===== src/rtl/bcd_timekeeper.sv =====
// bcd_timekeeper: HH:MM:SS packed-BCD time-of-day core with own 1 s tick.
// Ports: clock, Reset (sync, active-high); inc_min/inc_hour set pulses;
//   mode_12h display mode; set_hold freezes seconds for setting;
//   hours_bcd/mins_bcd/secs_bcd BCD time; pm (internal hours 12-23);
//   sec_tick one-cycle pulse per seconds advance.
// Optional alarm (macro BCD_TIMEKEEPER_ALARM_EN): alarm_hh, alarm_mm,
//   alarm_arm, alarm_ack inputs and alarm_flag output.
module bcd_timekeeper #(
    parameter int unsigned CLK_DIV     = 100000000,
    parameter int unsigned DIV_W       = $clog2(CLK_DIV),
    parameter logic [7:0]  RESET_HOURS = 8'h00,
    parameter logic [7:0]  RESET_MINS  = 8'h00
) (
    input  logic       clock,
    input  logic       Reset,
    input  logic       inc_min,
    input  logic       inc_hour,
    input  logic       mode_12h,
    input  logic       set_hold,
`ifdef BCD_TIMEKEEPER_ALARM_EN
    input  logic [7:0] alarm_hh,
    input  logic [7:0] alarm_mm,
    input  logic       alarm_arm,
    input  logic       alarm_ack,
    output logic       alarm_flag,
`endif
    output logic [7:0] hours_bcd,
    output logic [7:0] mins_bcd,
    output logic [7:0] secs_bcd,
    output logic       pm,
    output logic       sec_tick
);

    localparam logic [DIV_W-1:0] DIV_MAX = DIV_W'(CLK_DIV - 1);

    logic [DIV_W-1:0] presc_q, presc_d;
    logic [7:0]       secs_q, secs_d;
    logic [7:0]       mins_q, mins_d;
    logic [7:0]       hours_q, hours_d;
    logic             tick_q;
    logic             pend_min_q, pend_min_d;
    logic             pend_hr_q, pend_hr_d;

    logic             tick_now, min_carry, hr_carry;
    logic             min_btn, hr_btn;
    logic [4:0]       hbin, h12;

    function automatic logic [7:0] bcd_inc(input logic [7:0] v,
                                           input logic [7:0] top);
        logic [7:0] r;
        if (v == top)
            r = 8'h00;
        else if (v[3:0] == 4'd9)
            r = {v[7:4] + 4'd1, 4'd0};
        else
            r = {v[7:4], v[3:0] + 4'd1};
        return r;
    endfunction

    always_comb begin
        tick_now  = !set_hold && (presc_q == DIV_MAX);
        min_carry = tick_now && (secs_q == 8'h59);
        hr_carry  = min_carry && (mins_q == 8'h59);

        // A pulse colliding with a carry is deferred one cycle; a pending
        // request is consumed next cycle and any new pulse then is dropped.
        min_btn    = pend_min_q || (inc_min && !min_carry);
        hr_btn     = pend_hr_q || (inc_hour && !hr_carry);
        pend_min_d = inc_min && min_carry && !pend_min_q;
        pend_hr_d  = inc_hour && hr_carry && !pend_hr_q;

        presc_d = (set_hold || tick_now) ? '0 : presc_q + 1'b1;
        secs_d  = set_hold ? 8'h00 :
                  tick_now ? bcd_inc(secs_q, 8'h59) : secs_q;
        mins_d  = (min_carry || min_btn) ? bcd_inc(mins_q, 8'h59) : mins_q;
        hours_d = (hr_carry || hr_btn) ? bcd_inc(hours_q, 8'h23) : hours_q;
    end

    always_ff @(posedge clock) begin
        if (Reset) begin
            presc_q    <= '0;
            secs_q     <= 8'h00;
            mins_q     <= RESET_MINS;
            hours_q    <= RESET_HOURS;
            tick_q     <= 1'b0;
            pend_min_q <= 1'b0;
            pend_hr_q  <= 1'b0;
        end else begin
            presc_q    <= presc_d;
            secs_q     <= secs_d;
            mins_q     <= mins_d;
            hours_q    <= hours_d;
            tick_q     <= tick_now;
            pend_min_q <= pend_min_d;
            pend_hr_q  <= pend_hr_d;
        end
    end

    // 12-hour view: 00 -> 12, 13..23 -> 01..11, everything else as stored.
    always_comb begin
        hbin = 5'(hours_q[7:4]) * 5'd10 + 5'(hours_q[3:0]);
        h12  = hbin - 5'd12;
        pm   = (hbin >= 5'd12);
        hours_bcd = hours_q;
        if (mode_12h) begin
            if (hbin == 5'd0)
                hours_bcd = 8'h12;
            else if (hbin > 5'd12)
                hours_bcd = (h12 >= 5'd10) ?
                            {4'd1, 4'(h12 - 5'd10)} : {4'd0, h12[3:0]};
        end
    end

    assign mins_bcd = mins_q;
    assign secs_bcd = secs_q;
    assign sec_tick = tick_q;

`ifdef BCD_TIMEKEEPER_ALARM_EN
    logic alarm_q, alarm_hit;

    // Only a tick rolling into HH:MM:00 may raise the flag.
    assign alarm_hit = min_carry && alarm_arm &&
                       (hours_d == alarm_hh) && (mins_d == alarm_mm);

    always_ff @(posedge clock) begin
        if (Reset)
            alarm_q <= 1'b0;
        else if (alarm_ack || !alarm_arm)
            alarm_q <= 1'b0;
        else if (alarm_hit)
            alarm_q <= 1'b1;
    end

    assign alarm_flag = alarm_q;
`endif

endmodule


===== config.mk =====
export PLATFORM = asap7
export DESIGN_NAME = bcd_timekeeper
export DESIGN_NICKNAME = d
export VERILOG_FILES = /design/src/rtl/bcd_timekeeper.sv
export SDC_FILE = /design/constraint.sdc
export NUM_CORES = 1
export LEC_CHECK = 0
export ABC_AREA = 1
export BUFFER_PORTS_ARGS = -buffer_cell BUFx2_ASAP7_75t_R
export CAP_MARGIN = 20
export CORE_MARGIN = 2
export CORE_UTILIZATION = 65
export CORNER = TC
export DETAILED_ROUTE_END_ITERATION = 12
export PLACE_DENSITY = 0.91
export SETUP_SLACK_MARGIN = 40.0
export SYNTH_ARGS = -nofsm -noshare
export SYNTH_HDL_FRONTEND = slang
export SYNTH_SLANG_ARGS = --single-unit

===== constraint.sdc =====
# times in ps, capacitances in fF
create_clock -name clock -period 1280 [get_ports clock]
set_clock_uncertainty 5 [all_clocks]
set_input_delay 128 -clock clock [delete_from_list [all_inputs] [get_ports clock]]
set_output_delay 128 -clock clock [all_outputs]
set_load 2 [all_outputs]

Yosys cells after proc, flatten, opt, wreduce, memory -nomap -nowiden
Cells that the tools add are included.
{ "totals": {"ff_bits": 54, "out_inout_bits": 26} }
{ "op_classes": {"add_sub_neg": 10, "mul": 1, "n_lt_le_gt_ge": 3, "n_eq_ne": 7, "mux": 10, "reduce_logical": 28} }
{ "op_table": {"columns": ["op", "count"], "rows": [
  ["$mux 8", 9],
  ["$add 27x1->27 const B", 1],
  ["$eq 27x27->1 const B", 1],
  ["$add 4x1->4 const B", 6],
  ["$eq 8x7->1 const B", 2],
  ["$eq 4x4->1 const B", 3],
  ["$ge 5x4->1 const B", 2],
  ["$logic_and 1x1->1", 9],
  ["$eq 8x6->1 const B", 1],
  ["$reduce_and 2->1", 3],
  ["$reduce_bool 2->1", 3],
  ["$add 5x4->5", 1],
  ["$gt 5x4->1 const B", 1],
  ["$logic_not 1->1", 5],
  ["$logic_not 5->1", 1],
  ["$logic_or 1x1->1", 5],
  ["$mux 5", 1],
  ["$sub 5x4->5 const B", 1],
  ["$mul 4x3->4 const B", 1],
  ["$reduce_or 2->1", 2],
  ["$sub 4x4->4 const B", 1]
]} }

Longest topological paths before layout
Gate-level depths: netlist (run 1).
{ "depth": {"word_depth": 9, "mapped_depth": 13, "ltp_nobuf": 12} }

Least setup slack after synthesis (run 1)
OpenSTA, ideal clock, no wires.
{ "synth_timing": {"path_type": "register to output", "startpoint": "register hours_q[1]", "endpoint": "output port hours_bcd[1]", "arrival_time_ps": 388.4, "setup_slack_ps": 758.6, "path_stages_with_launch": 12, "path_cell_list": "DFFHQNx1 -> INVx1 -> NAND2x1 -> FAx1 -> INVx1 -> FAx1 -> AND2x2 -> XNOR2x2 -> AO21x1 -> XOR2x2 -> NAND2x1 -> AOI21x1"} }
{ "synth_via": {"elab_chain_len": 7, "word_cells_on_any_way": 10, "cone_classes": "3 x add/sub; 2 x order compare; 4 x mux; 1 x reduce/logical"} }
{ "synth_lines": {"columns": ["element", "line_no", "rtl"], "rows": [
  ["from (decl)", "39", "logic [7:0] hours_q, hours_d;"],
  ["from (signal assigned)", "92", "hours_q <= hours_d;"],
  ["$add 5x4->5", "101", "hbin = 5'(hours_q[7:4]) * 5'd10 + 5'(hours_q[3:0]);"],
  ["$sub 5x4->5", "102", "h12 = hbin - 5'd12;"],
  ["$sub 4x4->4 / $ge 5x4->1 (equally long branches)", "110, 109", null],
  ["$mux 5", "109", "hours_bcd = (h12 >= 5'd10) ?"],
  ["$mux 8", "108", "else if (hbin > 5'd12)"],
  ["$mux 8", "106", "if (hbin == 5'd0)"],
  ["$mux 8 (*)", "105", "if (mode_12h) begin"],
  ["to (decl)", "27", "output logic [7:0] hours_bcd,"]
]} }
Mark *: on every way between the ends. The rest lies on a longest branch, timed or not.

Final worst setup path (run 1)
{ "layout_timing": {"startpoint": "register hours_q[4]", "endpoint": "output port hours_bcd[7]"} }
{ "layout_via": {"elab_chain_len": 6, "word_cells_on_any_way": 7, "cone_classes": "1 x add/sub; 1 x mul; 1 x order compare; 3 x mux; 1 x reduce/logical"} }
{ "layout_lines": {"columns": ["element", "line_no"], "rows": [
  ["$mul 4x3->4 (*)", "101"],
  ["$add 5x4->5 (*)", "101"],
  ["$gt 5x4->1", "108"],
  ["$mux 8", "108"],
  ["$mux 8 (*)", "106"],
  ["$mux 8 (*)", "105"]
]} }
Marks and branches as above.

==> results.cfg, run 1 <==
[outcome]
status = finished, final reports clean

[critical_path]
crit_family = adder cells
cp_slowest_cell = DFFHQNx1
worstSetupStartpointType = flop
end_kind = output port
worst_path_most_repeated_cell = INVx1
crit_start = hours_q[4]$_SDFFE_PP0P_
cp.arrival_ps = 517
cpPeakStageDelay_ps = 88
crit_fanout = 7
path_class = reg2out
reg2reg_from = presc_q[8]$_SDFF_PP0_
cp_cell_sequence = INVx1 > NAND2x1 > FAx1 > INVx1 > FAx1 > AND2x2 > AO21x1 > INVx1 > AO21x1 > AND2x2 > BUFx2
path_buf_inv = 4
cp.required_ps = 1147

[die]
dieArea_um2 = 164
die_h_um = 12.8
num_rows = 32
core_area_um2 = 75.6
pin_count = 32
floorplan.initialDensity = 0.668
fp.dieW_um = 12.8

[power]
power_leakage_uw = 0.0491
seqPwrFrac = 0.549
clkPwrFrac = 0.348
p_comb_frac = 0.103
net-switching-power_uw = 22.2
total_power_uw = 92.8
swShare = 0.240
intPower_uw = 70.5
cellPowerDensity_mw_per_mm2 = 1680
irDropWorstVdd_mv = 0.773

[synthesis]
synth_warnings = 1
async_flop_share = 0
ys_types = 36
synth_top_area_share = 0.312
ys_seq_area_frac = 0.312
yosys.area.top_type = DFFHQNx1
ys_top_cells_by_count = INVx1 (69), DFFHQNx1 (54), NOR2x1 (41)
yosysMostFrequentCell = INVx1
netlist_area_um2 = 50.5
syn_nets = 428
avgSynthCellArea_um2 = 0.120
synth_cells = 420
synth_area_leaders = DFFHQNx1 (31%), NOR2x1 (7.1%), NAND2x1 (6.4%)
synth_ff_type = DFFHQNx1
synth_seq_cells = 54

[job]
drv_cap = 0

[placed_design]
port_buffers = 31
dpl_worst_slack_ps = 701
place_area_um2 = 54.1
dpl.hpwl_um = 660
place_congestion = 0.557

[min_path]
hp-start = presc_q[21]$_SDFF_PP0_
hp-class = reg2reg

[global_routing]
grtUsageTotal = 0.0619
grt_max_degree = 18
grt_pass1_vias = 3343
grt.overflow.total = 0
grt_pass1_wl_um = 1410

[detailed_routing]
ant_nets = 0
drc = 0
dr_total_vias = 3442
dr.first_iter.drc_count = 75
wl_per_cell_um = 1.60
dr.pass1.iters = 4
routed_wirelength_um = 829
viasPerCell = 6.66

[cts]
clk_pin_slew_worst_paths_ps = 52
holdBufCountCts = 0
root_buffer = BUFx2
cts_inserted_buffers = 5
postCtsSetupRepairBufs = 0
cts_htree_levels = 2
worstSkewPairLatency_ps = 62
clock_sinks = 54
tritoncts = done
cts_resized = 0
clockBufferDepth = 2

[timing]
report.final.slew_viol_count = 0
fin_ws_ps = 630
worst_slew_margin_rel = 0.634
tightest_slew_ps = 117
rsz0062_at_grt = false
max_freq_mhz = 1540
setup_viol = 0
post-route-period-util = 0.508
setup_tns_ps = 0
period_needed_ps = 650
hold_viol = 0

[final_layout]
design_area_um2 = 55.2
syn2layout_area_growth_pct = 9.36
fin_nets = 460
num_antenna_cells = 0
fill_cells = 367
final_util = 0.730
drive_gt1_frac = 0.269
==> cells in the final DEF, fill, tap and decap left out, drive strengths merged <==
| master | Yosys | final |
|---|---|---|
| AND3 | 32 | 32 |
| AOI21 | 25 | 25 |
| FA | 2 | 2 |
| NOR3 | 3 | 3 |
| OR3 | 10 | 10 |
| NOR2 | 48 | 48 |
| AOI22 | 2 | 2 |
| INV | 72 | 72 |
| AND5 | 2 | 2 |
| OR4 | 2 | 2 |
| OA21 | 13 | 13 |
| DFFHQN | 54 | 54 |
| XNOR2 | 2 | 2 |
| NAND3 | 17 | 17 |
| AND4 | 5 | 5 |
| OAI22 | 2 | 2 |
| NAND2 | 42 | 42 |
| OA211 | 1 | 1 |
| XOR2 | 16 | 16 |
| AO21 | 20 | 20 |
| BUF | 6 | 39 |
| OAI21 | 11 | 11 |
| OR5 | 2 | 2 |
| AND2 | 28 | 28 |
| OR2 | 3 | 3 |
==> metrics by stage <==
stage	hold WS [ps]	std cells
after floorplan	47.4	420
after global placement	49.1	509
after detailed placement	50.4	509
after CTS	49.2	517
after global routing	52.7	517
final	48.5	517
==> flip-flops by register name (all words and copies together) (netlist names) <==
register    cells
presc_q        27
mins_bcd        8
sec_tick        1
pend_hr_q       1
pend_min_q      1
secs_bcd        8
hours_q         8
==> kinds of logic after synthesis <==
| group | Yosys count | share of synthesized area |
|---|---|---|
| buf+inv | 78 | 0.0740 |
| xor+xnor | 18 | 0.0572 |
| flops | 54 | 0.312 |
| compound gates | 74 | 0.158 |
| simple gates | 194 | 0.391 |
| fa+ha+maj | 2 | 0.00809 |
==> cell type report <==
cell class | count | area [um2] | share of cell area
Multi-Input combinational cell | 288 | 31.0 | 0.561
Sequential cell | 54 | 15.7 | 0.285
Inverter | 72 | 3.21 | 0.0581
Timing Repair Buffer | 31 | 2.26 | 0.0410
Tap cell | 64 | 1.87 | 0.0338
Clock buffer | 8 | 1.12 | 0.0203
==> power groups by stage <==
stage / clock network, uW / registers [uW] / logic, uW
6_report: 32.3 / 51.0 / 9.54
5_1_grt: 34.0 / 51.0 / 10.0
4_1_cts: 32.6 / 51.0 / 9.57
3_5_place_dp: 0 / 53.3 / 9.53
3_3_place_gp: 0 / 53.3 / 9.40
2_1_floorplan: 0 / 53.2 / 8.06
==> per-layer routing <==
layer / part of all wire / wire, um / global-route usage
M2: 0.36 / 295 / 0.127
M3: 0.55 / 456 / 0.141
M4: 0.066 / 55 / 0.0118
M5: 0.028 / 23 / 0.0163
M6: 0 / 0 / 0
M7: 0 / 0 / 0
==> worst paths after layout <==
path | cells past startpoint | slack, ps | endpoint
setup reg to reg | 10 | 882 | mins_bcd[7]$_SDFFE_PP0P_
setup / recovery | 11 | 630 | hours_bcd[7]
hold / removal | 1 | 48 | presc_q[21]$_SDFF_PP0_
hold reg to reg | 1 | 48 | presc_q[21]$_SDFF_PP0_
Power figures use the tool's default switching activity.
==> inputs of run 2 (changes only) <==
- CORE_UTILIZATION: 65 -> 60
- PLACE_DENSITY: 0.91 -> 0.86
- clock period: 1280 -> 681 ps (I/O delays scaled with it)
==> results.cfg, run 2 (synthesized netlist as in run 1, its figures left out) <==
[critical_path]
end_kind = output port
cp_slowest_cell = DFFHQNx1
cp.required_ps = 608
path_buf_inv = 4
crit_start = hours_q[4]$_SDFFE_PP0P_
crit_fanout = 7
crit_family = adder cells
worstReg2RegEnd = mins_bcd[6]$_SDFFE_PP0P_
cp.arrival_ps = 513
path_class = reg2out
r2r_slack_ps = 287
reg2reg_depth = 10
worstSetupStartpointType = flop
reg2reg_from = presc_q[8]$_SDFF_PP0_
cp_cell_sequence = INVx1 > NAND2x1 > FAx1 > INVx1 > FAx1 > AND2x2 > AO21x1 > INVx1 > AO21x1 > AND2x2 > BUFx2
worst_path_most_repeated_cell = INVx1
cpPeakStageDelay_ps = 86

[final_layout]
drive_gt1_frac = 0.269
layout_commonest_cell = INVx1
largest_reg_flops = 27
num_antenna_cells = 0
syn2layout_area_growth_pct = 8.76
finish.cell_count_without_fillers = 519
largest-register = presc_q
layout_common_cells = INVx1 (69), DFFHQNx1 (54), NOR2x1 (41)
fin_nets = 460

[placed_design]
dp_cells = 511
place_congestion = 0.546
dpl.hpwl_um = 638
port_buffers = 31

[global_routing]
grt_pass1_wl_um = 1390
grt_pass1_vias = 3261
grt.overflow.total = 0
grtUsageTotal = 0.0566
grt_max_degree = 18

[detailed_routing]
routed_wirelength_um = 786
wl_m3_um = 427
wl_per_cell_um = 1.51
dr_total_vias = 3311
drc = 0
dr.first_iter.drc_count = 57
ant_nets = 0
m2Wirelength_um = 308
m4WireLength_um = 35
viasPerCell = 6.38
dr.pass1.iters = 4

[power]
p_comb_frac = 0.111
total_power_uw = 160
irDropWorstVdd_mv = 1.08
net-switching-power_uw = 40.6
power_leakage_uw = 0.0484
intPower_uw = 119
clkPwrFrac = 0.291
swShare = 0.254
cellPowerDensity_mw_per_mm2 = 2920
seqPwrFrac = 0.598

[timing]
holdWs_ps = 31.2
report.final.slew_viol_count = 0
hold_viol = 0
setup_viol = 0
post-route-period-util = 0.861
worst_slew_margin_rel = 0.646
tightest_slew_ps = 113
period_needed_ps = 586
max_freq_mhz = 1710
setup_tns_ps = 0
rsz0062_at_grt = false

[die]
num_rows = 33
fp.dieW_um = 13.2
die_h_um = 13.2
dieArea_um2 = 173
pin_count = 32
core_area_um2 = 80.8
floorplan.initialDensity = 0.624

[cts]
clock_sinks = 54
worstSkewPairLatency_ps = 60
tritoncts = done
cts_htree_levels = 2
cts_inserted_buffers = 5
root_buffer = BUFx2
clockBufferDepth = 2
holdBufCountCts = 0
cts_resized = 0
postCtsSetupRepairBufs = 0
clk_pin_slew_worst_paths_ps = 48

[min_path]
min_to = pend_min_q$_SDFF_PP0_
hold_depth = 3
hp-class = in2reg
hp-start = inc_min

[outcome]
status = finished, final reports clean

[job]
drv_cap = 0
## run 2: changes by cell type in the layout (fill, tap and decap cells not counted)
cell / change
BUFx24: -1
BUFx2: +1
## run 2: worst max path at each step
stage | end | slack, ps | cells past startpoint
after floorplan | hours_bcd[1] | 220 | 11
after global placement | hours_bcd[5] | 173 | 11
after detailed placement | hours_bcd[5] | 164 | 11
after CTS | hours_bcd[5] | 94 | 11
after global routing | hours_bcd[5] | 71 | 11
final | hours_bcd[5] | 95 | 11
## run 2: final cells by class
| class | instances | area, um2 |
|---|---|---|
| Inverter | 72 | 3.21 |
| Multi-Input combinational cell | 288 | 31.0 |
| Tap cell | 66 | 1.92 |
| Timing Repair Buffer | 31 | 2.26 |
| Sequential cell | 54 | 15.7 |
| Fill cell | 433 | 26.0 |
| Clock buffer | 8 | 0.758 |
## run 2: per-stage QoR
| stage | util | instance area (um2) | worst slack, ps |
|---|---|---|---|
| 3_5_place_dp | 0.670 | 54.1 | 164 |
| 2_1_floorplan | - | 50.5 | 220 |
| 6_report | 0.679 | 54.9 | 94.9 |
| 4_1_cts | 0.679 | 54.9 | 93.5 |
| 5_1_grt | 0.679 | 54.9 | 70.8 |
| 3_3_place_gp | 0.670 | 54.1 | 173 |
## run 2: power by group through the flow
stage               logic [uW]  clock network, uW  registers (uW)
floorplan                 15.1                  0             100
global placement          17.7                  0             100
detailed placement        17.8                  0             100
CTS                       17.9               47.3            95.8
global route              18.8               49.9            95.9
finish                    17.8               46.5            95.8
## run 2: routing by layer
| layer | GRT usage | up-vias | part of all wire |
|---|---|---|---|
| M1 | - | 1407 | - |
| M2 | 0.120 | 1752 | 0.39 |
| M3 | 0.129 | 117 | 0.54 |
| M4 | 0.00990 | 35 | 0.045 |
| M5 | 0.0115 | 0 | 0.018 |
| M6 | 0 | 0 | 0 |
| M7 | 0 | - | 0 |
## run 2: worst min-delay path, delay by kind of cell
kind,cells,cell delay (ps)
buffers and inverters,1,17
AND/OR/NAND/NOR,2,32
